Note: the PDK is modified. The flow below ran on IHP SG13G2 with a modified .lib file, in which the cells' delays, pin capacitances and power were randomly rescaled. The results are therefore not those of the original IHP SG13G2. The other PDK files (.lef, .gds, wire RC) are unchanged.

$ cat config.mk
export PLATFORM = ihp-sg13g2
export DESIGN_NAME = fp_div_iter
export DESIGN_NICKNAME = d
export VERILOG_FILES = /design/src/rtl/fp_div_pkg.sv /design/src/rtl/fp_div_unpack.sv /design/src/rtl/fp_div_iter.sv
export SDC_FILE = /design/constraint.sdc
export NUM_CORES = 1
export LEC_CHECK = 0
export ABC_CLOCK_PERIOD_IN_PS = 18950
export BUFFER_PORTS_ARGS = -buffer_cell sg13g2_buf_4
export CAP_MARGIN = 20
export CORE_ASPECT_RATIO = 1.2
export CORE_MARGIN = 35
export CORE_UTILIZATION = 60
export CTS_CLUSTER_DIAMETER = 150
export DETAILED_ROUTE_END_ITERATION = 8
export LIB_FILES = /design/modified/sg13g2_stdcell_typ_1p20V_25C.lib
export PLACE_DENSITY = 0.79
export SLEW_MARGIN = 20
export SYNTH_ARGS = -nofsm -noshare
export SYNTH_HDL_FRONTEND = slang
export SYNTH_SLANG_ARGS = --single-unit
$ cat constraint.sdc
create_clock -name clk -period 18.95 [get_ports clk]
set_clock_uncertainty 0.1 [all_clocks]
set_input_delay 3.79 -clock clk [delete_from_list [all_inputs] [get_ports clk]]
set_output_delay 3.79 -clock clk [all_outputs]
set_load 0.01 [all_outputs]
$ cat src/rtl/fp_div_pkg.sv
// fp_div_pkg: shared definitions for the iterative IEEE-754 divider.
//   - FSM state encodings (plain localparam constants)
//   - bit positions inside the 5-bit exception flag vector
//   - helpers deriving quotient length, exponent bias and the canonical qNaN
package fp_div_pkg;

  localparam logic [2:0] ST_IDLE   = 3'd0;
  localparam logic [2:0] ST_UNPACK = 3'd1;
  localparam logic [2:0] ST_DIV    = 3'd2;
  localparam logic [2:0] ST_ROUND  = 3'd3;
  localparam logic [2:0] ST_DONE   = 3'd4;

  // flags = {invalid, div_by_zero, overflow, underflow, inexact}
  localparam int FLAG_NV = 4;
  localparam int FLAG_DZ = 3;
  localparam int FLAG_OF = 2;
  localparam int FLAG_UF = 1;
  localparam int FLAG_NX = 0;

  // Quotient bits developed: hidden + fraction + normalise + guard.
  function automatic int q_bits_of(input int man_w);
    return man_w + 3;
  endfunction

  function automatic int bias_of(input int exp_w);
    return (1 << (exp_w - 1)) - 1;
  endfunction

  // Canonical quiet NaN: sign 0, exponent all ones, fraction MSB set.
  // Returned zero-extended to 64 bits; callers cast down to their width.
  function automatic logic [63:0] canon_nan(input int exp_w, input int man_w);
    logic [63:0] r;
    r = ((64'd1 << exp_w) - 64'd1) << man_w;
    r = r | (64'd1 << (man_w - 1));
    return r;
  endfunction

endpackage

$ cat src/rtl/fp_div_unpack.sv
// fp_div_unpack: combinational classification of one dividend/divisor pair.
// Ports:
//   a, b        operands (sign | exponent | fraction)
//   special     result is fully determined without dividing
//   spec_q      that result (qNaN, signed inf or signed zero)
//   spec_flags  flags that go with spec_q
//   sign        result sign, sa ^ sb
//   man_a/man_b significands with the hidden one restored
//   exp_q       biased result exponent before normalisation (signed)
// Exponent 0 is treated as zero: subnormal inputs flush silently.
module fp_div_unpack
  import fp_div_pkg::*;
#(
  parameter int EXP_W = 8,
  parameter int MAN_W = 23
) (
  input  logic [EXP_W+MAN_W:0]   a,
  input  logic [EXP_W+MAN_W:0]   b,
  output logic                   special,
  output logic [EXP_W+MAN_W:0]   spec_q,
  output logic [4:0]             spec_flags,
  output logic                   sign,
  output logic [MAN_W:0]         man_a,
  output logic [MAN_W:0]         man_b,
  output logic signed [EXP_W+1:0] exp_q
);

  localparam int W = 1 + EXP_W + MAN_W;
  localparam logic signed [EXP_W+1:0] BIAS = (EXP_W+2)'(bias_of(EXP_W));
  localparam logic [W-1:0] QNAN = W'(canon_nan(EXP_W, MAN_W));

  logic [EXP_W-1:0] ea;
  logic [EXP_W-1:0] eb;
  logic [MAN_W-1:0] fa;
  logic [MAN_W-1:0] fb;
  logic a_zero;
  logic a_inf;
  logic a_nan;
  logic b_zero;
  logic b_inf;
  logic b_nan;
  logic [W-1:0] inf_q;
  logic [W-1:0] zero_q;

  assign ea = a[W-2:MAN_W];
  assign eb = b[W-2:MAN_W];
  assign fa = a[MAN_W-1:0];
  assign fb = b[MAN_W-1:0];

  assign a_zero = (ea == '0);
  assign a_inf  = (ea == '1) && (fa == '0);
  assign a_nan  = (ea == '1) && (fa != '0);
  assign b_zero = (eb == '0);
  assign b_inf  = (eb == '1) && (fb == '0);
  assign b_nan  = (eb == '1) && (fb != '0);

  assign sign  = a[W-1] ^ b[W-1];
  assign man_a = {1'b1, fa};
  assign man_b = {1'b1, fb};
  assign exp_q = $signed({2'b00, ea}) - $signed({2'b00, eb}) + BIAS;

  assign inf_q  = {sign, {EXP_W{1'b1}}, {MAN_W{1'b0}}};
  assign zero_q = {sign, {(W-1){1'b0}}};

  // Priority order matters: NaN and indeterminate forms first, then x/0
  // (a is known finite nonzero there), then inf/finite (which also covers
  // inf/0), then anything that collapses to zero.
  always_comb begin
    special    = 1'b1;
    spec_q     = '0;
    spec_flags = '0;
    if (a_nan || b_nan || (a_zero && b_zero) || (a_inf && b_inf)) begin
      spec_q              = QNAN;
      spec_flags[FLAG_NV] = 1'b1;
    end else if (b_zero && !a_inf) begin
      spec_q              = inf_q;
      spec_flags[FLAG_DZ] = 1'b1;
    end else if (a_inf) begin
      spec_q = inf_q;
    end else if (a_zero || b_inf) begin
      spec_q = zero_q;
    end else begin
      special = 1'b0;
    end
  end

endmodule

$ cat src/rtl/fp_div_iter.sv
// fp_div_iter: iterative IEEE-754 divider, q = a / b, one quotient bit per
// cycle, round-to-nearest-even, single operation outstanding.
// Ports:
//   clk, rst     clock, asynchronous active-high reset
//   enable       clock enable; low freezes every register
//   start        request, sampled only with enable high
//   a, b         dividend, divisor (W = 1+EXP_W+MAN_W bits)
//   q, flags     result and {invalid, div_by_zero, overflow, underflow,
//                inexact}; registered, updated only when done rises
//   done         one-cycle pulse (held while enable is low)
//   busy         operation in flight, UNPACK through DONE
//   stall        start seen while busy; such a request is dropped
module fp_div_iter
  import fp_div_pkg::*;
#(
  parameter int EXP_W = 8,
  parameter int MAN_W = 23
) (
  input  logic                 clk,
  input  logic                 rst,
  input  logic                 enable,
  input  logic                 start,
  input  logic [EXP_W+MAN_W:0] a,
  input  logic [EXP_W+MAN_W:0] b,
  output logic [EXP_W+MAN_W:0] q,
  output logic                 done,
  output logic                 busy,
  output logic                 stall,
  output logic [4:0]           flags
);

  localparam int W  = 1 + EXP_W + MAN_W;
  localparam int QB = q_bits_of(MAN_W);
  localparam int CW = $clog2(QB);
  localparam logic signed [EXP_W+1:0] EMAX = (EXP_W+2)'((1 << EXP_W) - 1);
  localparam logic signed [EXP_W+1:0] ONE  = (EXP_W+2)'(1);

  logic [2:0]              state;
  logic [W-1:0]            op_a;
  logic [W-1:0]            op_b;
  logic [W-1:0]            res_q;
  logic [4:0]              res_flags;
  logic                    sgn;
  logic signed [EXP_W+1:0] ex;
  logic [MAN_W+1:0]        rem;
  logic [MAN_W:0]          dvs;
  logic [QB-1:0]           quo;
  logic [CW-1:0]           cnt;

  logic                    u_special;
  logic [W-1:0]            u_q;
  logic [4:0]              u_flags;
  logic                    u_sign;
  logic [MAN_W:0]          u_man_a;
  logic [MAN_W:0]          u_man_b;
  logic signed [EXP_W+1:0] u_exp;

  logic                    rem_ge;
  logic [MAN_W+1:0]        rem_sub;

  logic                    norm_msb;
  logic [MAN_W:0]          mant;
  logic                    guard;
  logic                    sticky;
  logic                    rnd_up;
  logic [MAN_W+1:0]        msum;
  logic [MAN_W-1:0]        frac;
  logic signed [EXP_W+1:0] e_norm;
  logic signed [EXP_W+1:0] e_fin;
  logic [W-1:0]            rnd_q;
  logic [4:0]              rnd_flags;

  fp_div_unpack #(
    .EXP_W(EXP_W),
    .MAN_W(MAN_W)
  ) u_unpack (
    .a         (op_a),
    .b         (op_b),
    .special   (u_special),
    .spec_q    (u_q),
    .spec_flags(u_flags),
    .sign      (u_sign),
    .man_a     (u_man_a),
    .man_b     (u_man_b),
    .exp_q     (u_exp)
  );

  // Refusal is purely combinational on the registered busy.
  assign stall = busy & start & enable;

  // One restoring-division step. The remainder stays below twice the
  // divisor, so MAN_W+2 bits hold it and the left shift cannot overflow.
  always_comb begin
    rem_ge  = (rem >= {1'b0, dvs});
    rem_sub = rem_ge ? (rem - {1'b0, dvs}) : rem;
  end

  // Normalise, round to nearest even and range-check the finished quotient.
  // When the quotient MSB is set the lowest developed bit lies below the
  // guard position, so it is folded into sticky together with the remainder.
  always_comb begin
    norm_msb = quo[QB-1];
    if (norm_msb) begin
      mant   = quo[QB-1:2];
      guard  = quo[1];
      e_norm = ex;
    end else begin
      mant   = quo[QB-2:1];
      guard  = quo[0];
      e_norm = ex - ONE;
    end
    sticky = (rem != '0) || (norm_msb && quo[0]);
    rnd_up = guard && (sticky || mant[0]);
    msum   = {1'b0, mant} + {{(MAN_W+1){1'b0}}, rnd_up};
    if (msum[MAN_W+1]) begin
      frac  = msum[MAN_W:1];
      e_fin = e_norm + ONE;
    end else begin
      frac  = msum[MAN_W-1:0];
      e_fin = e_norm;
    end
    rnd_q              = {sgn, e_fin[EXP_W-1:0], frac};
    rnd_flags          = '0;
    rnd_flags[FLAG_NX] = guard | sticky;
    if (e_fin >= EMAX) begin
      rnd_q              = {sgn, {EXP_W{1'b1}}, {MAN_W{1'b0}}};
      rnd_flags[FLAG_OF] = 1'b1;
      rnd_flags[FLAG_NX] = 1'b1;
    end else if (e_fin[EXP_W+1] || (e_fin == '0)) begin
      rnd_q              = {sgn, {(W-1){1'b0}}};
      rnd_flags[FLAG_UF] = 1'b1;
      rnd_flags[FLAG_NX] = 1'b1;
    end
  end

  // Control FSM and datapath registers. Nothing moves while enable is low,
  // which also keeps done asserted until the next enabled edge.
  always_ff @(posedge clk or posedge rst) begin
    if (rst) begin
      state     <= ST_IDLE;
      busy      <= 1'b0;
      done      <= 1'b0;
      q         <= '0;
      flags     <= '0;
      op_a      <= '0;
      op_b      <= '0;
      res_q     <= '0;
      res_flags <= '0;
      sgn       <= 1'b0;
      ex        <= '0;
      rem       <= '0;
      dvs       <= '0;
      quo       <= '0;
      cnt       <= '0;
    end else if (enable) begin
      case (state)
        ST_IDLE: begin
          done <= 1'b0;
          if (start) begin
            op_a  <= a;
            op_b  <= b;
            busy  <= 1'b1;
            state <= ST_UNPACK;
          end
        end
        ST_UNPACK: begin
          sgn <= u_sign;
          if (u_special) begin
            res_q     <= u_q;
            res_flags <= u_flags;
            state     <= ST_DONE;
          end else begin
            rem   <= {1'b0, u_man_a};
            dvs   <= u_man_b;
            ex    <= u_exp;
            quo   <= '0;
            cnt   <= CW'(QB - 1);
            state <= ST_DIV;
          end
        end
        ST_DIV: begin
          rem <= rem_sub << 1;
          quo <= {quo[QB-2:0], rem_ge};
          cnt <= cnt - CW'(1);
          if (cnt == '0) begin
            state <= ST_ROUND;
          end
        end
        ST_ROUND: begin
          res_q     <= rnd_q;
          res_flags <= rnd_flags;
          state     <= ST_DONE;
        end
        ST_DONE: begin
          q     <= res_q;
          flags <= res_flags;
          done  <= 1'b1;
          busy  <= 1'b0;
          state <= ST_IDLE;
        end
        default: begin
          state <= ST_IDLE;
          busy  <= 1'b0;
        end
      endcase
    end
  end

endmodule

$ cat ihp-sg13g2_excerpts/config.mk
# Excerpt of ihp-sg13g2/config.mk
# A value set with ?= is a default, which the design's own settings replace.
export DONT_USE_CELLS += \
sg13g2_lgcp_1 \
sg13g2_sighold \
sg13g2_slgcp_1 \
sg13g2_dfrbp_2
export IO_PLACER_V ?= Metal2
export IO_PLACER_H ?= Metal3
export MIN_ROUTING_LAYER    ?= Metal2
export MAX_ROUTING_LAYER    ?= Metal5
$ cat ihp-sg13g2_excerpts/tech.lef
# Excerpt of ihp-sg13g2/lef/sg13g2_tech.lef
LAYER Metal1
  TYPE ROUTING ;
  DIRECTION HORIZONTAL ;
  PITCH 0.42 ;
  WIDTH 0.16 ;
END Metal1
LAYER Metal2
  TYPE ROUTING ;
  DIRECTION VERTICAL ;
  PITCH 0.48 ;
  WIDTH 0.20 ;
END Metal2
LAYER Metal3
  TYPE ROUTING ;
  DIRECTION HORIZONTAL ;
  PITCH 0.42 ;
  WIDTH 0.20 ;
END Metal3
LAYER Metal4
  TYPE ROUTING ;
  DIRECTION VERTICAL ;
  PITCH 0.48 ;
  WIDTH 0.20 ;
END Metal4
LAYER Metal5
  TYPE ROUTING ;
  DIRECTION HORIZONTAL ;
  PITCH 0.42 ;
  WIDTH 0.20 ;
END Metal5
# Excerpt of ihp-sg13g2/lef/sg13g2_stdcell.lef
SITE CoreSite
  CLASS CORE ;
  SIZE 0.48 BY 3.78 ;
END CoreSite
$ cat ihp-sg13g2_excerpts/setRC.tcl
# Excerpt of ihp-sg13g2/setRC.tcl
# Resistance in kohm and capacitance in pF, per um of wire. Final timing uses extracted values instead.
set_layer_rc -layer Metal2 -resistance 2.53519E-03 -capacitance 1.69121E-04
set_layer_rc -layer Metal3 -resistance 1.54329E-03 -capacitance 1.82832E-04
set_layer_rc -layer Metal4 -resistance 6.31424E-04 -capacitance 1.66454E-04
set_layer_rc -layer Metal5 -resistance 6.84051E-04 -capacitance 8.57431E-05
set_wire_rc -signal -resistance 2.07259E-03 -capacitance 1.73072E-04
set_wire_rc -clock -resistance 2.48603E-03 -capacitance 1.44812E-04
$ cat ihp-sg13g2_excerpts/modified/cells.lib
/* Modified .lib (not the original IHP SG13G2 values) */
/* Excerpt of the modified library that the flow read. It holds, for a selection of cell families,
   the type with the most instances after synthesis of the first run. Some cells of the worst setup
   path after synthesis of the first run are included. Delay tables are given for some arcs of that
   path, cut to the rows and columns near its slews and loads. The other tables are samples, cut to
   their first index points. Other cells, attributes and tables are omitted. */
/* /design/modified/sg13g2_stdcell_typ_1p20V_25C.lib (modified) */
library (sg13g2_stdcell_typ_1p20V_25C) {
  delay_model : table_lookup;
  capacitive_load_unit (1,pf);
  leakage_power_unit : "1pW";
  time_unit : "1ns";
  voltage_unit : "1V";
  nom_voltage : 1.2;
  power_lut_template (POWER_7x7ds1) {
    variable_1 : input_transition_time;
    variable_2 : total_output_net_capacitance;
  }
  lu_table_template (TIMING_DELAY_7x7ds1) {
    variable_1 : input_net_transition;
    variable_2 : total_output_net_capacitance;
  }
  power_lut_template (passive_POWER_7x1ds1) {
    variable_1 : input_transition_time;
  }
  cell (sg13g2_a21oi_1) {
    area : 9.072;
    cell_leakage_power : 96.1607;
    pin (Y) {
      direction : "output";
      function : "!((A1*A2)+B1)";
      timing () {
        related_pin : "A1";
        timing_sense : negative_unate;
        timing_type : combinational;
        cell_rise (TIMING_DELAY_7x7ds1) {
          index_1 ("0.0186, 0.0966");
          index_2 ("0.001, 0.0234");
          values ( \
            "0.0351826, 0.134027", \
            "0.0544859, 0.158371" \
          );
        }
      }
    }
    pin (A1) {
      direction : "input";
      capacitance : 0.0029235;
      rise_capacitance : 0.00289634;
      fall_capacitance : 0.00295066;
    }
    pin (A2) {
      direction : "input";
      capacitance : 0.00295801;
      rise_capacitance : 0.00300295;
      fall_capacitance : 0.00291307;
    }
    pin (B1) {
      direction : "input";
      capacitance : 0.00279194;
      rise_capacitance : 0.00286034;
      fall_capacitance : 0.00272356;
    }
  }
  cell (sg13g2_and2_1) {
    area : 9.072;
    cell_leakage_power : 125.225;
    pin (X) {
      direction : "output";
      function : "(A*B)";
    }
    pin (A) {
      direction : "input";
      capacitance : 0.00261884;
      rise_capacitance : 0.0026207;
      fall_capacitance : 0.00261696;
    }
    pin (B) {
      direction : "input";
      capacitance : 0.0026122;
      rise_capacitance : 0.00266718;
      fall_capacitance : 0.00255722;
    }
  }
  cell (sg13g2_and3_1) {
    area : 12.7008;
    pin (X) {
      direction : "output";
      function : "(A*B*C)";
      timing () {
        related_pin : "B";
        timing_sense : positive_unate;
        timing_type : combinational;
        cell_rise (TIMING_DELAY_7x7ds1) {
          index_1 ("0.0966, 0.174");
          index_2 ("0.001, 0.0234, 0.039");
          values ( \
            "0.129781, 0.205969, 0.250111", \
            "0.152556, 0.230409, 0.27465" \
          );
        }
      }
    }
    pin (A) {
      direction : "input";
      capacitance : 0.00261179;
      rise_capacitance : 0.00260446;
      fall_capacitance : 0.00261911;
    }
    pin (B) {
      direction : "input";
      capacitance : 0.00258984;
      rise_capacitance : 0.00263323;
      fall_capacitance : 0.00254646;
    }
    pin (C) {
      direction : "input";
      capacitance : 0.00259815;
      rise_capacitance : 0.00265391;
      fall_capacitance : 0.0025424;
    }
  }
  cell (sg13g2_buf_1) {
    area : 7.2576;
    cell_leakage_power : 125.761;
    pin (X) {
      direction : "output";
      function : "A";
      timing () {
        related_pin : "A";
        timing_sense : positive_unate;
        timing_type : combinational;
        cell_rise (TIMING_DELAY_7x7ds1) {
          index_1 ("0.0186, 0.0966, 0.174");
          index_2 ("0.0234, 0.039");
          values ( \
            "0.108396, 0.149358", \
            "0.140274, 0.181302", \
            "0.160532, 0.201482" \
          );
        }
      }
    }
    pin (A) {
      direction : "input";
      capacitance : 0.00337245;
      rise_capacitance : 0.00341617;
      fall_capacitance : 0.00332873;
    }
  }
  cell (sg13g2_dfrbpq_1) {
    area : 48.9888;
    cell_leakage_power : 342.046;
    pin (Q) {
      direction : "output";
      function : "IQ";
      timing () {
        related_pin : "CLK";
        timing_sense : non_unate;
        timing_type : rising_edge;
        cell_rise (TIMING_DELAY_7x7ds1) {
          index_1 ("0.0186, 0.0966, 0.174");
          index_2 ("0.001, 0.0234, 0.039");
          values ( \
            "0.175069, 0.248143, 0.296657", \
            "0.217149, 0.290866, 0.33951", \
            "0.245898, 0.31948, 0.368112" \
          );
        }
      }
    }
    pin (CLK) {
      direction : "input";
      capacitance : 0.00407143;
      rise_capacitance : 0.00436494;
      fall_capacitance : 0.00372899;
      internal_power () {
        rise_power (passive_POWER_7x1ds1) {
          index_1 ("0.0186, 0.0966, 0.174");
          values ( \
            "0.010384, 0.0100209, 0.0100457" \
          );
        }
      }
    }
    pin (D) {
      direction : "input";
      capacitance : 0.00208684;
      rise_capacitance : 0.00207201;
      fall_capacitance : 0.00210169;
    }
    pin (RESET_B) {
      direction : "input";
      capacitance : 0.00747739;
      rise_capacitance : 0.00749199;
      fall_capacitance : 0.00746522;
    }
    ff (IQ,IQN) {
      clear : "RESET_B'";
      clocked_on : "CLK";
      next_state : "D";
    }
  }
  cell (sg13g2_inv_1) {
    area : 5.4432;
    cell_leakage_power : 58.593;
    pin (Y) {
      direction : "output";
      function : "!(A)";
      timing () {
        related_pin : "A";
        timing_sense : negative_unate;
        timing_type : combinational;
        cell_rise (TIMING_DELAY_7x7ds1) {
          index_1 ("0.0186, 0.0966");
          index_2 ("0.001, 0.0234, 0.039");
          values ( \
            "0.0238551, 0.0984804, 0.148639", \
            "0.0462067, 0.14776, 0.199917" \
          );
        }
      }
    }
    pin (A) {
      direction : "input";
      capacitance : 0.00424383;
      rise_capacitance : 0.00432042;
      fall_capacitance : 0.00416725;
    }
  }
  cell (sg13g2_mux2_1) {
    area : 18.144;
    cell_leakage_power : 197.071;
    pin (X) {
      direction : "output";
      function : "(!S*A0)+(S*A1)";
      timing () {
        related_pin : "A0";
        timing_sense : positive_unate;
        timing_type : combinational;
        cell_rise (TIMING_DELAY_7x7ds1) {
          index_1 ("0.0186, 0.0966, 0.174");
          index_2 ("0.001, 0.0234");
          values ( \
            "0.0762072, 0.144328", \
            "0.110464, 0.178905", \
            "0.133775, 0.203078" \
          );
        }
      }
      internal_power () {
        related_pin : "S";
        rise_power (POWER_7x7ds1) {
          index_1 ("0.0186, 0.0966");
          index_2 ("0.001, 0.0234");
          values ( \
            "0.00626297, 0.00652559", \
            "0.00619995, 0.00644924" \
          );
        }
      }
    }
    pin (A0) {
      direction : "input";
      capacitance : 0.00386496;
      rise_capacitance : 0.00392398;
      fall_capacitance : 0.00380593;
    }
    pin (A1) {
      direction : "input";
      capacitance : 0.00400961;
      rise_capacitance : 0.00406839;
      fall_capacitance : 0.00395082;
    }
    pin (S) {
      direction : "input";
      capacitance : 0.00701993;
      rise_capacitance : 0.00708426;
      fall_capacitance : 0.0069556;
    }
  }
  cell (sg13g2_nand2_1) {
    area : 7.2576;
    cell_leakage_power : 61.7467;
    pin (Y) {
      direction : "output";
      function : "!(A*B)";
      timing () {
        related_pin : "A";
        timing_sense : negative_unate;
        timing_type : combinational;
        cell_rise (TIMING_DELAY_7x7ds1) {
          index_1 ("0.0186, 0.0966");
          index_2 ("0.001, 0.0234, 0.039");
          values ( \
            "0.0229452, 0.0877289, 0.131397", \
            "0.0441427, 0.130808, 0.176034" \
          );
        }
      }
    }
    pin (A) {
      direction : "input";
      capacitance : 0.00308795;
      rise_capacitance : 0.00313257;
      fall_capacitance : 0.00304332;
    }
    pin (B) {
      direction : "input";
      capacitance : 0.00318659;
      rise_capacitance : 0.00331275;
      fall_capacitance : 0.00306041;
    }
  }
  cell (sg13g2_nor2_1) {
    area : 7.2576;
    cell_leakage_power : 91.2159;
    pin (Y) {
      direction : "output";
      function : "!(A+B)";
      timing () {
        related_pin : "A";
        timing_sense : negative_unate;
        timing_type : combinational;
        cell_rise (TIMING_DELAY_7x7ds1) {
          index_1 ("0.0186, 0.0966, 0.174");
          index_2 ("0.001, 0.0234, 0.039");
          values ( \
            "0.0364947, 0.150438, 0.228546", \
            "0.0570812, 0.177515, 0.255885", \
            "0.0682672, 0.201141, 0.280511" \
          );
        }
      }
    }
    pin (A) {
      direction : "input";
      capacitance : 0.00331434;
      rise_capacitance : 0.00328328;
      fall_capacitance : 0.00334541;
    }
    pin (B) {
      direction : "input";
      capacitance : 0.00318178;
      rise_capacitance : 0.00326212;
      fall_capacitance : 0.00310142;
    }
  }
  cell (sg13g2_o21ai_1) {
    area : 9.072;
    cell_leakage_power : 158.3;
    pin (Y) {
      direction : "output";
      function : "!((A1+A2)*B1)";
      timing () {
        related_pin : "A1";
        timing_sense : negative_unate;
        timing_type : combinational;
        cell_rise (TIMING_DELAY_7x7ds1) {
          index_1 ("0.0186, 0.0966");
          index_2 ("0.001, 0.0234");
          values ( \
            "0.0574837, 0.192319", \
            "0.0819995, 0.220188" \
          );
        }
      }
      internal_power () {
        related_pin : "B1";
        rise_power (POWER_7x7ds1) {
          index_1 ("0.0186, 0.0966");
          index_2 ("0.001, 0.0234");
          values ( \
            "0.0009839, 0.00128227", \
            "0.000894797, 0.00114514" \
          );
        }
      }
    }
    pin (A1) {
      direction : "input";
      capacitance : 0.00421444;
      rise_capacitance : 0.00433023;
      fall_capacitance : 0.00409865;
    }
    pin (A2) {
      direction : "input";
      capacitance : 0.00417575;
      rise_capacitance : 0.00440942;
      fall_capacitance : 0.00394207;
    }
    pin (B1) {
      direction : "input";
      capacitance : 0.00401204;
      rise_capacitance : 0.00412453;
      fall_capacitance : 0.00389955;
    }
  }
  cell (sg13g2_or2_1) {
    area : 9.072;
    cell_leakage_power : 104.554;
    pin (X) {
      direction : "output";
      function : "(A+B)";
      timing () {
        related_pin : "A";
        timing_sense : positive_unate;
        timing_type : combinational;
        cell_rise (TIMING_DELAY_7x7ds1) {
          index_1 ("0.0186, 0.0966, 0.174");
          index_2 ("0.001, 0.0234");
          values ( \
            "0.0597487, 0.129681", \
            "0.0991422, 0.16963", \
            "0.124547, 0.195956" \
          );
        }
      }
    }
    pin (A) {
      direction : "input";
      capacitance : 0.00353031;
      rise_capacitance : 0.0035168;
      fall_capacitance : 0.00354381;
    }
    pin (B) {
      direction : "input";
      capacitance : 0.00328488;
      rise_capacitance : 0.00335901;
      fall_capacitance : 0.00321074;
    }
  }
  cell (sg13g2_xnor2_1) {
    area : 14.5152;
    cell_leakage_power : 148.023;
    pin (Y) {
      direction : "output";
      function : "!(A^B)";
      timing () {
        related_pin : "A";
        timing_sense : non_unate;
        timing_type : combinational;
        cell_rise (TIMING_DELAY_7x7ds1) {
          index_1 ("0.0186, 0.0966");
          index_2 ("0.001, 0.0234, 0.039");
          values ( \
            "0.0718029, 0.246068, 0.364778", \
            "0.108158, 0.28853, 0.40772" \
          );
        }
      }
    }
    pin (A) {
      direction : "input";
      capacitance : 0.00550935;
      rise_capacitance : 0.00554188;
      fall_capacitance : 0.00547683;
    }
    pin (B) {
      direction : "input";
      capacitance : 0.00498654;
      rise_capacitance : 0.00500742;
      fall_capacitance : 0.00496567;
    }
  }
}
Results with the modified .lib:
* Yosys cells after proc, flatten, opt, wreduce, memory -nomap -nowiden *
Cells that the tools add are included.
Widths: inputs -> output; s select.

storage, ports and cells
  output and inout port bits = 40
  input port bits = 68
  register bits after elaboration = 234
  logic and storage cells = 120

cells by class
  multiplexer cells = 40
  add/subtract/negate cells = 7
  reduce and logical (&&, ||, !) cells = 40
  equal/unequal tests = 10
  bitwise operators = 6
  magnitude comparators = 2

operators with widths
  operator               number
  $mux 32                5
  $pmux 32 s2            1
  $mux 31                2
  $pmux 26 s2            1
  $pmux 25 s2            1
  $mux 24                2
  $logic_not 23->1       2
  $reduce_bool 23->1     2
  $mux 26                1
  $add 24x1->25          1
  $ge 25x24->1           1
  $mux 25                1
  $reduce_bool 25->1     1
  $sub 24x24->24         1
  $mux 23                1
  $mux 10                2
  $pmux 5 s2             2
  $reduce_and 3->1       6
  $eq 8x8->1 const B     2
  $logic_not 8->1        2
  $mux 1                 12
  $pmux 3 s4             1
  $add 10x2->10 const B  1
  $add 10x8->10 const B  1
  other kinds (25)       53

* Depth between registers and ports, before layout *
Gate-level depths: netlist of the first run.

  depth in word-level cells = 11
  depth in mapped cells = 16
  gate-level depth less buffers = 12

* By module *
A second synthesis of the first run with hierarchy kept.

unflattened totals
  cells, all modules = 1,471
  area total of the unflattened synthesis = 24,375.6 um^2

by module, submodules not included
  module         area an instance (um^2)  instances  cells an instance  sequential area each (um^2)
  fp_div_iter    22,760.8                 1          1,285              11,463.4
  fp_div_unpack  1,614.7                  1          186                0.0

* Worst setup path after synthesis of the first run *
No wires, ideal clock.

  kind = input-to-output
  start point = input port enable
  end point = output port stall
  buffers on the path = 1
  stages = 2
  arrival = 4.094 ns
  slack = 10.966 ns
  cells stage by stage = buf_1 and3_1

between the ends
  word-level cells in the longest chain between the ends = 1

RTL lines
  what         line               text
  from (decl)  fp_div_iter.sv:21  input logic enable,
  $and 1x1->1  fp_div_iter.sv:89  assign stall = busy & start & enable;
  to (decl)    fp_div_iter.sv:28  output logic stall,

Every way passes these cells.

* Final worst setup path of the first run *
Same ends and word-level chain as after synthesis.

* The excerpt's cells in the synthesized netlist of the first run *
instances and area
  cell type         number  total area (um^2)
  dfrbpq_1          234     11,463.4
  o21ai_1           155     1,406.2
  mux2_1            134     2,431.3
  nand2_1           120     870.9
  inv_1             74      402.8
  nor2_1            65      471.7
  a21oi_1           62      562.5
  xnor2_1           60      870.9
  buf_1             52      377.4
  and2_1            16      145.2
  and3_1            15      190.5
  or2_1             12      108.9
  other types (26)  288     3,230.7
  all cells         1,287   22,532.2

* Slew, load and delay along the worst setup path after synthesis of the first run *
No wires, ideal clock.

start of the path
  kind = input-to-output
  arrival at the input port = 3.7900 ns

arc by arc
  cell type  arc   transitions  slew at the input (ns)  load capacitance (pF)  arc delay (ns)  output arrival (ns)
  buf_1      A->X  rise->rise   0.0000                  0.0348                 0.1306          3.9206
  and3_1     B->X  rise->rise   0.1404                  0.0100                 0.1737          4.0943

at the end point
  arrival = 4.0943 ns
  data required time = 15.0600 ns
  slack = 10.9657 ns

Results with the modified .lib:
==> impl_results.md, run 1 <==
- Initial Util: 0.6136
- Cells after DPL: 1444
- GRT Overall Usage: 0.07758
- RSZ-0062 raised after global routing: false
- NumNets Final: 1553
- Slew @ Worst Pin: 0.4801 ns
- Peak VDD IR: 1573 µV
- Yosys reg bits: 234
- Mapped Area: 22530 µm²
- Mapped Cells: 1287
- DR DRC count: 0
- Hold Crit Class: reg2reg
- Synth area leader: dfrbpq_1
- Routed wire length: 41.97 mm
- Comb power frac: 0.290
- ANT cells: 0
- Via density: 6.491
- Number of hold buffers added after CTS: 0
- Post-synth top area share: 0.5088
- Port-buffer cells: 107
- Final worst path period share: 0.4205
- First-pass GRT wire length: 65.29 mm
- Clock root buffer: buf_8
- Worst Path Arrival: 4.08 ns
- Critical Path RT: 15.06 ns
- Reg2reg path depth: 12
- Final worst slack: 10.98 ns
- Vias in the first global route: 9546
- Cell internal pwr: 1.391 mW
- Synth area leaders: dfrbpq_1, mux2_1, o21ai_1
- Placer Congestion: 0.5073
- Maximum clock insertion buffer count: 3
- Status: complete, no violations
- CP max FO: 6
- Reg2Reg Setup Slack: 16.01 ns
- Share of cells above drive strength 1: 0.1117
- Die area: 69700 µm²
- Hold Violations, Final: 0
- Worst skew pair latency: 0.31 ns
- Post-route ant nets: 0
- Clock transition at path regs: 0.03 ns
- Worst setup path endpoint: stall
- H-tree lvl count: 3
- Net Count, Synth: 1355
- Wire per inst: 28.24 µm
- Pins over their slew limit: 0
- Tmin final: 7.968 ns
- Worst hold stages: 2
- Setup Viol. Count Final: 0
- P per Cell Area: 80.83 nW/µm²
- Mean post-synth cell area: 17.51 µm²
- Top FF cell, synth: dfrbpq_1
- Initial DRC Count: 411
- Chip Width: 246.9 µm
- CTS tree: done
- Crit Reg-Reg Startpoint: op_b[2]
- Placed Area: 24330 µm²
- Io pins: 108
- Leakage: 764.5 nW
- Drt first pass iters: 5
- Setup crit start: enable
- Switching power: 712.9 µW
- HPWL Detailed: 33.36 mm
- CTS buffer count: 39
- Area Growth Syn to Fin: 15.58%
- Initial antenna violation count: 0
- Largest net degree at the start of global routing: 9
- Core area: 36720 µm²
- Die height: 282.3 µm
- Fmax: 125.5 MHz
- Setup WS pre-CTS: 10.98 ns
- CP startpoint kind: input pin
- R2r endpoint: dvs[10]
- Pins over their fanout limit: 0
- Crit Path Category: in2out
- Row Count: 55
- Grt ovf: 0
- Layout Cell Area excl Fill: 26040 µm²
- Yosys cell types: 38
- Via count: 9646
- Tap cells: 0
- Clock sink count: 234
- CTS resizes: 0
- CP endpoint kind: output pin
- Post-CTS setup buffers: 0
- Clock share of power: 0.208
- Synth warn: 1
- Sequential Power Share: 0.502
- Sw Share: 0.3386
- Setup TNS: 0 ns
- Slew Limit Headroom: 0.8085
- Max-cap check violation count: 0
- Finished Layout Cells: 1486
- Seq/Total Area, Yosys: 0.5088
[stage by stage]
step | utilization | power (mW) | hold WS, ns
6_report | 0.7092 | 2.105 | 0.2138
5_1_grt | 0.7092 | 2.222 | 0.2223
4_1_cts | 0.7092 | 2.109 | 0.2177
3_5_place_dp | 0.6626 | 1.664 | 0.1966
3_3_place_gp | 0.6626 | 1.642 | 0.1814
2_1_floorplan | - | 1.485 | 0.1722
[synthesized netlist by cell type (16+ instances only)]
library cell / number
nor3_1: 20
nor4_1: 27
nand4_1: 18
a21oi_1: 62
nor2b_1: 22
mux2_1: 134
a21o_1: 17
xnor2_1: 60
nand2b_1: 31
inv_1: 74
and2_1: 16
nand3_1: 59
nand2_1: 120
buf_1: 52
o21ai_1: 155
nor2_1: 65
dfrbpq_1: 234
a22oi_1: 21
xor2_1: 26
[power by group through the flow]
stage | sequential, mW | clock [mW] | combinational, mW
after floorplan | 1.02 | 0 | 0.461
after global placement | 1.05 | 0 | 0.587
after detailed placement | 1.06 | 0 | 0.603
after CTS | 1.06 | 0.442 | 0.609
after global routing | 1.08 | 0.461 | 0.682
final | 1.06 | 0.438 | 0.610
[critical path, stage by stage]
cell and delay (ns):
buf_4 0.07, and3_1 0.12, buf_4 0.09
[registers in the layout, indices dropped and copies added (netlist names), 10 cells and up]
register  cells
ex           10
quo          26
op_b         32
rem          25
q            32
dvs          24
op_a         32
res_q        32
[layer usage]
layer,track usage,vias up,wire [µm]
Metal5,0,-,0
Metal4,0.004726,0,2093
Metal3,0.1139,294,17290
Metal2,0.2007,4294,22580
Metal1,-,5058,-
[kinds of logic after synthesis]
| logic type | after synthesis | synth area share |
|---|---|---|
| flip-flops | 234 | 0.5088 |
| multiplexers | 138 | 0.1114 |
| buffers and inverters | 137 | 0.04324 |
| AND/OR/NAND/NOR | 428 | 0.1683 |
| XOR/XNOR | 86 | 0.05540 |
| AO/OA/AOI/OAI | 264 | 0.1129 |
[worst min path at each step]
stage                      endpoint  slack, ns      start
after floorplan                 sgn       0.17        sgn
after global placement          sgn       0.18        sgn
after detailed placement        sgn       0.20        sgn
after CTS                  res_q[3]       0.22   res_q[3]
after global routing      res_q[31]       0.22  res_q[31]
final                      res_q[2]       0.21   res_q[2]
[placed cells by master (no fill, tap or decap), types with 4 or more instances in the layout]
cell	n
dfrbpq_1	234
o21ai_1	155
mux2_1	134
nand2_1	120
buf_1	113
buf_4	107
inv_1	74
nor2_1	65
a21oi_1	62
xnor2_1	60
nand3_1	59
buf_16	33
nand2b_1	31
nor4_1	27
xor2_1	26
nor2b_1	22
a22oi_1	21
nor3_1	20
nand4_1	18
a21o_1	17
and2_1	16
and3_1	15
or2_1	12
a221oi_1	9
buf_8	9
mux2_2	4
nor2_2	4
[layout make-up]
class | count | area [µm²]
Clock buffer | 42 | 1709
Fill cell | 1577 | 10680
Sequential cell | 234 | 11460
Timing Repair Buffer | 220 | 2373
Multi-Input combinational cell | 916 | 10100
Inverter | 74 | 402.8
(Power assumes the default switching activity.)
==> inputs of run 2 (changes only) <==
--- a/config.mk
+++ b/config.mk
@@ -5,16 +5,17 @@
 export SDC_FILE = /design/constraint.sdc
 export NUM_CORES = 1
 export LEC_CHECK = 0
-export ABC_CLOCK_PERIOD_IN_PS = 18950
+export ABC_AREA = 1
+export ABC_CLOCK_PERIOD_IN_PS = 6400
 export BUFFER_PORTS_ARGS = -buffer_cell sg13g2_buf_4
 export CAP_MARGIN = 20
 export CORE_ASPECT_RATIO = 1.2
 export CORE_MARGIN = 35
-export CORE_UTILIZATION = 60
+export CORE_UTILIZATION = 54
 export CTS_CLUSTER_DIAMETER = 150
 export DETAILED_ROUTE_END_ITERATION = 8
 export LIB_FILES = /design/modified/sg13g2_stdcell_typ_1p20V_25C.lib
-export PLACE_DENSITY = 0.79
+export PLACE_DENSITY = 0.75
 export SLEW_MARGIN = 20
 export SYNTH_ARGS = -nofsm -noshare
 export SYNTH_HDL_FRONTEND = slang
==> constraint.sdc (replaced) <==
create_clock -name clk -period 6.4 [get_ports clk]
set_clock_uncertainty 0.1 [all_clocks]
set_input_delay 1.28 -clock clk [delete_from_list [all_inputs] [get_ports clk]]
set_output_delay 1.28 -clock clk [all_outputs]
set_load 0.01 [all_outputs]
Results with the modified .lib:
==> run 2 against run 1 <==
Compared with the run above:
- via count rose by 5.8%
- synthesized cell count rose by 13%
- synthesized area fell by 1.0%
- clock-buffer cell count did not move
- sequential power rose to 2.8 times the previous value
- final cell count rose by 12%
- core utilization fell by 7.3 points
- first-iteration DRC count rose by 45%
- register-to-register slack got worse by 13 ns
- critical path type is now reg2reg
- total power rose to 3.0 times the previous value
==> impl_results.md, run 2 <==
- Final worst path period share: 0.5755
- Mapped Area: 22300 µm² (was 22530 µm²)
- Top FF cell, synth: dfrbpq_1 (unchanged)
- Core area: 40620 µm² (was 36720 µm²)
- Metal3 wire length: 18.84 mm (was 17.29 mm)
- Mean post-synth cell area: 15.33 µm² (was 17.51 µm²)
- Synth area leaders: dfrbpq_1, nor2_1, a21oi_1 (was dfrbpq_1, mux2_1, o21ai_1)
- Drt first pass iters: 4 (was 5)
- Number of hold buffers added after CTS: 0 (unchanged)
- Pins over their slew limit: 0 (unchanged)
- Initial Util: 0.5490 (was 0.6136)
- Grt ovf: 0 (unchanged)
- WL Metal2: 21.44 mm (was 22.58 mm)
- Fmax: 271.5 MHz
- Setup Viol. Count Final: 0 (unchanged)
- CTS tree: done (unchanged)
- DR DRC count: 0 (unchanged)
- Placer Congestion: 0.5315 (was 0.5073)
- Clock sink count: 234 (unchanged)
- Initial antenna violation count: 0 (unchanged)
- Die height: 292.6 µm (was 282.3 µm)
- Largest net degree at the start of global routing: 9 (unchanged)
- Worst Path Arrival: 3.76 ns (was 4.08 ns)
- HPWL Detailed: 34.21 mm (was 33.36 mm)
- Tmin final: 3.683 ns
- Io pins: 108 (unchanged)
- Clock root buffer: buf_8 (unchanged)
- Critical Path RT: 6.48 ns (was 15.06 ns)
- CTS resizes: 0 (unchanged)
- Leading cell type in the layout, fill and taps excluded: dfrbpq_1 (unchanged)
- CTS buffer count: 39 (unchanged)
- Synth top cells by count: dfrbpq_1, inv_1, nor2_1 (was dfrbpq_1, o21ai_1, mux2_1)
- Maximum clock insertion buffer count: 3 (unchanged)
- ANT cells: 0 (unchanged)
- Post-CTS setup buffers: 0 (unchanged)
- Multi-input gate area: 9204 µm² (was 10100 µm²)
- Area Growth Syn to Fin: 15.95% (was 15.58%)
- Peak VDD IR: 2834 µV (was 1573 µV)
- Register area: 11460 µm² (unchanged)
- Share of cells above drive strength 1: 0.1020 (was 0.1117)
- Post-route ant nets: 0 (unchanged)
- Initial DRC Count: 595 (was 411)
- Chip Width: 255.5 µm (was 246.9 µm)
- P per Cell Area: 240.4 nW/µm² (was 80.83 nW/µm²)
- Seq/Total Area, Yosys: 0.5141 (was 0.5088)
- Routed wire length: 42.18 mm (was 41.97 mm)
- Via density: 6.157 (was 6.491)
- H-tree lvl count: 3 (unchanged)
- Hold Violations, Final: 0 (unchanged)
- NumNets Final: 1724 (was 1553)
- Tap cells: 0 (unchanged)
- Yosys cell types: 30 (was 38)
- Port-buffer cells: 107 (unchanged)
- Die area: 74770 µm² (was 69700 µm²)
- Max-cap check violation count: 0 (unchanged)
- Post-synth top area share: 0.5141 (was 0.5088)
- Via count: 10202 (was 9646)
- Status: complete, no violations (unchanged)
- GRT Overall Usage: 0.07356 (was 0.07758)
- Yosys reg bits: 234 (unchanged)
- Slew @ Worst Pin: 0.3813 ns (was 0.4801 ns)
- # fillers: 2038 (was 1577)
- Pins over their fanout limit: 0 (unchanged)
- Row Count: 58 (was 55)
- First-pass GRT wire length: 66.23 mm (was 65.29 mm)
- Tot Pwr: 6.217 mW (was 2.105 mW)
- Synth area leader: dfrbpq_1 (unchanged)
- Most frequent cell after synthesis: dfrbpq_1 (unchanged)
- Vias in the first global route: 10114 (was 9546)
- Mapped Cells: 1455 (was 1287)
- Net Count, Synth: 1523 (was 1355)
- CP max FO: 8 (was 6)
- Synth warn: 1 (unchanged)
- CP endpoint kind: register (was output pin)
- RSZ-0062 raised after global routing: false (unchanged)
- CP startpoint kind: register (was input pin)
- Wire per inst: 25.46 µm (was 28.24 µm)
- Most frequent cells in the layout: dfrbpq_1, nor2_1, inv_1 (was dfrbpq_1, o21ai_1, mux2_1)
- Routed wl Metal4: 1.881 mm (was 2.093 mm)
- Setup TNS: 0 ns (unchanged)
- Leakage: 962.3 nW (was 764.5 nW)
- Clock transition at path regs: 0.03 ns (about the same)
- Worst skew pair latency: 0.31 ns (about the same)
- Crit Path Category: reg2reg (was in2out)
- Hold Crit Class: reg2reg (unchanged)
- Slew Limit Headroom: 0.8479 (was 0.8085)
==> run 2: changes by cell type in the layout (fill, tap and decap cells not counted), moves of 27 or more <==
cell and change:
mux2_1 -67, nand3_1 -32, xnor2_1 -27, nor2_1 +133, nand2_1 +44, inv_1 +124
a21oi_1 +91, o21ai_1 -29
==> run 2: layout make-up <==
type                            instances  share of cell area
Clock buffer                           42             0.06610
Inverter                              199             0.04196
Multi-Input combinational cell        959              0.3560
Sequential cell                       234              0.4433
Timing Repair Buffer                  223             0.09263
==> run 2: metal layers <==
| metal | global-route usage | part of all wire |
|---|---|---|
| Metal2 | 0.1822 | 0.51 |
| Metal3 | 0.1166 | 0.45 |
| Metal4 | 0.002056 | 0.045 |
| Metal5 | 0 | 0.00055 |
==> run 2: cells by family (layout without fill, tap and decap cells) <==
| logic type | count (synthesis) | after routing | share of synthesized area |
|---|---|---|---|
| AOI/OAI and AO/OA | 312 | 312 | 0.1306 |
| and+or+nand+nor | 526 | 526 | 0.1924 |
| muxes | 67 | 67 | 0.05451 |
| xor gates and xnor gates | 54 | 54 | 0.03515 |
| DFF | 234 | 234 | 0.5141 |
| buffers and inverters | 262 | 464 | 0.07323 |
==> run 2: report_power, final <==
part,total [mW],internal (mW),switching [mW]
Sequential,3.00,2.67,0.327
Combinational,1.91,0.617,1.29
Clock,1.31,0.741,0.567
==> run 2: through the flow <==
stage	cell area, µm²	cells	worst slack, ns	hold slack [ns]	utilization
floorplan	22300	1455	1.336	0.1938	-
global placement	24150	1615	2.933	0.2075	0.5945
detailed placement	24150	1615	2.811	0.2111	0.5945
CTS	25860	1657	2.791	0.2154	0.6365
global route	25860	1657	2.292	0.2321	0.6365
finish	25860	1657	2.717	0.2170	0.6365
==> run 2: critical path, stage by stage, from the launching register on <==
cell	delay, ns
dfrbpq_1	0.29
buf_1	0.19
a21oi_1	0.13
nor3_2	0.14
nand2_2	0.09
nor2_2	0.09
nand2_2	0.10
nor3_2	0.12
nand3_1	0.22
nor3_2	0.17
nand3_1	0.19
nor3_2	0.13
nand4_1	0.21
nor3_2	0.14
nand3_1	0.18
nor3_2	0.16
nand2_2	0.09
nor3_1	0.09
nor2_1	0.07
a21oi_2	0.11
buf_1	0.16
buf_1	0.17
nand3_1	0.10
nand2_1	0.05
nand2_1	0.05
==> run 2: worst paths after layout <==
kind | from | end | slack, ns | cells after the start
worst min-delay path | res_q[30] | res_q[30] | 0.22 | 2
worst min register to register | res_q[30] | res_q[30] | 0.22 | 2
min in group asynchronous | rst | op_b[4] | 1.14 | 2
max in group asynchronous | rst | quo[17] | 3.71 | 7
worst max register to register | quo[25] | res_flags[0] | 2.72 | 24
worst max-delay path | quo[25] | res_flags[0] | 2.72 | 24
==> inputs of run 3 (changes only) <==
--- a/config.mk
+++ b/config.mk
@@ -6,16 +6,16 @@
 export NUM_CORES = 1
 export LEC_CHECK = 0
 export ABC_AREA = 1
-export ABC_CLOCK_PERIOD_IN_PS = 6400
+export ABC_CLOCK_PERIOD_IN_PS = 3800
 export BUFFER_PORTS_ARGS = -buffer_cell sg13g2_buf_4
 export CAP_MARGIN = 20
 export CORE_ASPECT_RATIO = 1.2
 export CORE_MARGIN = 35
-export CORE_UTILIZATION = 54
+export CORE_UTILIZATION = 60
 export CTS_CLUSTER_DIAMETER = 150
 export DETAILED_ROUTE_END_ITERATION = 8
 export LIB_FILES = /design/modified/sg13g2_stdcell_typ_1p20V_25C.lib
-export PLACE_DENSITY = 0.75
+export PLACE_DENSITY = 0.8
 export SLEW_MARGIN = 20
 export SYNTH_ARGS = -nofsm -noshare
 export SYNTH_HDL_FRONTEND = slang
==> constraint.sdc (replaced) <==
create_clock -name clk -period 3.8 [get_ports clk]
set_clock_uncertainty 0.1 [all_clocks]
set_input_delay 0.76 -clock clk [delete_from_list [all_inputs] [get_ports clk]]
set_output_delay 0.76 -clock clk [all_outputs]
set_load 0.01 [all_outputs]
Results with the modified .lib:
==> run 3 against run 2 <==
Compared with the run above:
- setup slack worse by 2.4 ns
- final cell count rose by 0.48%
- critical path depth unchanged
- sequential power increased by 69%
- clock-buffer cell count is the same
- sequential share of layout area decreased by 0.12 points
- critical endpoint is now res_q[1]
- largest power group unchanged
==> impl_results.md, run 3 (same netlist as run 2, synthesis figures left out) <==
- Status: complete, no violations (unchanged)
- Clock transition at path regs: 0.03 ns (about the same)
- Worst skew pair latency: 0.31 ns (about the same)
- ANT cells: 0 (unchanged)
- Routed wire length: 42.21 mm (was 42.18 mm)
- Core area: 36520 µm² (was 40620 µm²)
- Initial antenna violation count: 0 (unchanged)
- R2r endpoint: res_q[1] (was res_flags[0])
- Core Util, Final: 0.7099 (was 0.6365)
- Die area: 69170 µm² (was 74770 µm²)
- Critical Path RT: 3.87 ns (was 6.48 ns)
- Clock root buffer: buf_8 (unchanged)
- Area Growth Syn to Fin: 16.26% (was 15.95%)
- Hold path startpoint: res_q[23] (was res_q[30])
- Tap cells: 0 (unchanged)
- Cells after DPL: 1619 (was 1615)
- Chip Width: 246.0 µm (was 255.5 µm)
- Largest net degree at the start of global routing: 9 (unchanged)
- First-pass GRT wire length: 65.94 mm (was 66.23 mm)
- Clock share of power: 0.210 (was 0.211)
- Row Count: 55 (was 58)
- P per Cell Area: 404.3 nW/µm² (was 240.4 nW/µm²)
- Crit Path Category: reg2reg (unchanged)
- Switching power: 3.689 mW (was 2.185 mW)
- Reg2reg path depth: 24 (unchanged)
- Pins over their fanout limit: 0 (unchanged)
- Sequential Power Share: 0.483 (about the same)
- Reg2Reg Setup Slack: 0.28 ns (was 2.72 ns)
- Drt first pass iters: 4 (unchanged)
- Worst hold stages: 2 (unchanged)
- CTS tree: done (unchanged)
- Port-buffer cells: 107 (unchanged)
- Final worst path period share: 0.9275 (was 0.5755)
- Leakage: 752.8 nW (was 962.3 nW)
- Tmin final: 3.524 ns (was 3.683 ns)
- Min-Delay Endpoint: res_q[23] (was res_q[30])
- Initial Util: 0.6106 (was 0.5490)
- Initial DRC Count: 518 (was 595)
- Finished Layout Cells: 1665 (was 1657)
- Layout Cell Area excl Fill: 25930 µm² (was 25860 µm²)
- Pins over their slew limit: 0 (unchanged)
- Comb power frac: 0.308 (was 0.307)
- Tot Pwr: 10.48 mW (was 6.217 mW)
- GRT Overall Usage: 0.07802 (was 0.07356)
- Grt ovf: 0 (unchanged)
- HPWL Detailed: 33.28 mm (was 34.21 mm)
- Sw Share: 0.3519 (was 0.3515)
- Share of cells above drive strength 1: 0.1045 (was 0.1020)
- Crit Reg-Reg Startpoint: quo[25] (unchanged)
- Clock sink count: 234 (unchanged)
- Post-route ant nets: 0 (unchanged)
- CP startpoint kind: register (unchanged)
- Maximum clock insertion buffer count: 3 (unchanged)
- # fillers: 1620 (was 2038)
- CP max FO: 8 (unchanged)
- Leading cell type in the layout, fill and taps excluded: dfrbpq_1 (unchanged)
- Vias in the first global route: 10017 (was 10114)
- Die height: 281.2 µm (was 292.6 µm)
- CTS buffer count: 39 (unchanged)
- Hold Violations, Final: 0 (unchanged)
- NumNets Final: 1732 (was 1724)
- Placed Area: 24180 µm² (was 24150 µm²)
- Via density: 6.160 (was 6.157)
- Most frequent cells in the layout: dfrbpq_1, nor2_1, inv_1 (unchanged)
- Wire per inst: 25.35 µm (was 25.46 µm)
- Worst Path Arrival: 3.60 ns (was 3.76 ns)
- H-tree lvl count: 3 (unchanged)
- DR DRC count: 0 (unchanged)
- Setup Viol. Count Final: 0 (unchanged)
- Max-cap check violation count: 0 (unchanged)
- Via count: 10256 (was 10202)
- Fmax: 283.7 MHz (was 271.5 MHz)
- Placer Congestion: 0.5387 (was 0.5315)
- Peak VDD IR: 6648 µV (was 2834 µV)
- Hold Crit Class: reg2reg (unchanged)
- Cell internal pwr: 6.794 mW (was 4.031 mW)
- Slew Limit Headroom: 0.8286 (was 0.8479)
- CP endpoint kind: register (unchanged)
- Io pins: 108 (unchanged)
- Slew @ Worst Pin: 0.4297 ns (was 0.3813 ns)
-- run 3: worst max-delay path, cell delays in order (launching register included) --
cell and delay (ns):
dfrbpq_1 0.27, buf_2 0.15, a21oi_1 0.11, nor3_2 0.14, nand2_2 0.09, nor2_2 0.09
nand2_2 0.10, nor3_2 0.12, nand3_1 0.19, nor3_2 0.15, nand3_1 0.18, nor3_2 0.12
nand4_1 0.15, buf_2 0.12, nor3_2 0.11, nand3_1 0.18, nor3_2 0.16, nand2_2 0.10
nor3_1 0.10, nor2_1 0.07, a21oi_2 0.12, buf_2 0.15, buf_1 0.16, nand4_1 0.13
nand2_1 0.05
-- run 3: worst max-delay path by stage --
stage	startpoint	endpoint	slack, ns	cells after the start
after floorplan	quo[25]	res_q[0]	0.93	23
after global placement	quo[25]	res_q[2]	0.39	22
after detailed placement	quo[25]	res_q[2]	0.24	22
after CTS	quo[25]	res_q[2]	0.23	22
after global routing	quo[25]	res_q[1]	-0.06	24
final	quo[25]	res_q[1]	0.28	24
-- run 3: timing repair --
item,CTS,global route
gates resized for setup,0,2
setup buffers,0,4
hold buffers,0,0
setup endpoints to repair,0,8
-- run 3: through the flow --
step	hold slack, ns	setup TNS, ns	setup slack [ns]
global placement	0.2070	0	0.3922
floorplan	0.1938	0	0.9310
finish	0.2138	0	0.2756
detailed placement	0.2100	0	0.2367
CTS	0.2184	0	0.2267
global route	0.2312	-0.2654	-0.05848
-- run 3: layer usage --
metal	track usage	vias up	routed length (µm)
Metal2	0.1948	4635	22030
Metal3	0.1230	251	18670
Metal4	0.001466	2	1491
Metal1	-	5368	-
Metal5	0	-	12
-- run 3: area by class of cell --
cell class | count | area, µm² | area share
clock buffer | 42 | 1709 | 0.06592
inverter | 199 | 1089 | 0.04199
multi-input combinational | 959 | 9204 | 0.3550
sequential | 234 | 11460 | 0.4421
timing repair buffer | 231 | 2462 | 0.09496
-- run 3: power by group through the flow --
stage / registers [mW] / logic, mW / clock network, mW
global route: 5.15 / 3.62 / 2.30
floorplan: 4.93 / 2.35 / 0
detailed placement: 5.07 / 3.17 / 0
CTS: 5.06 / 3.21 / 2.21
finish: 5.06 / 3.22 / 2.20
global placement: 5.05 / 3.08 / 0
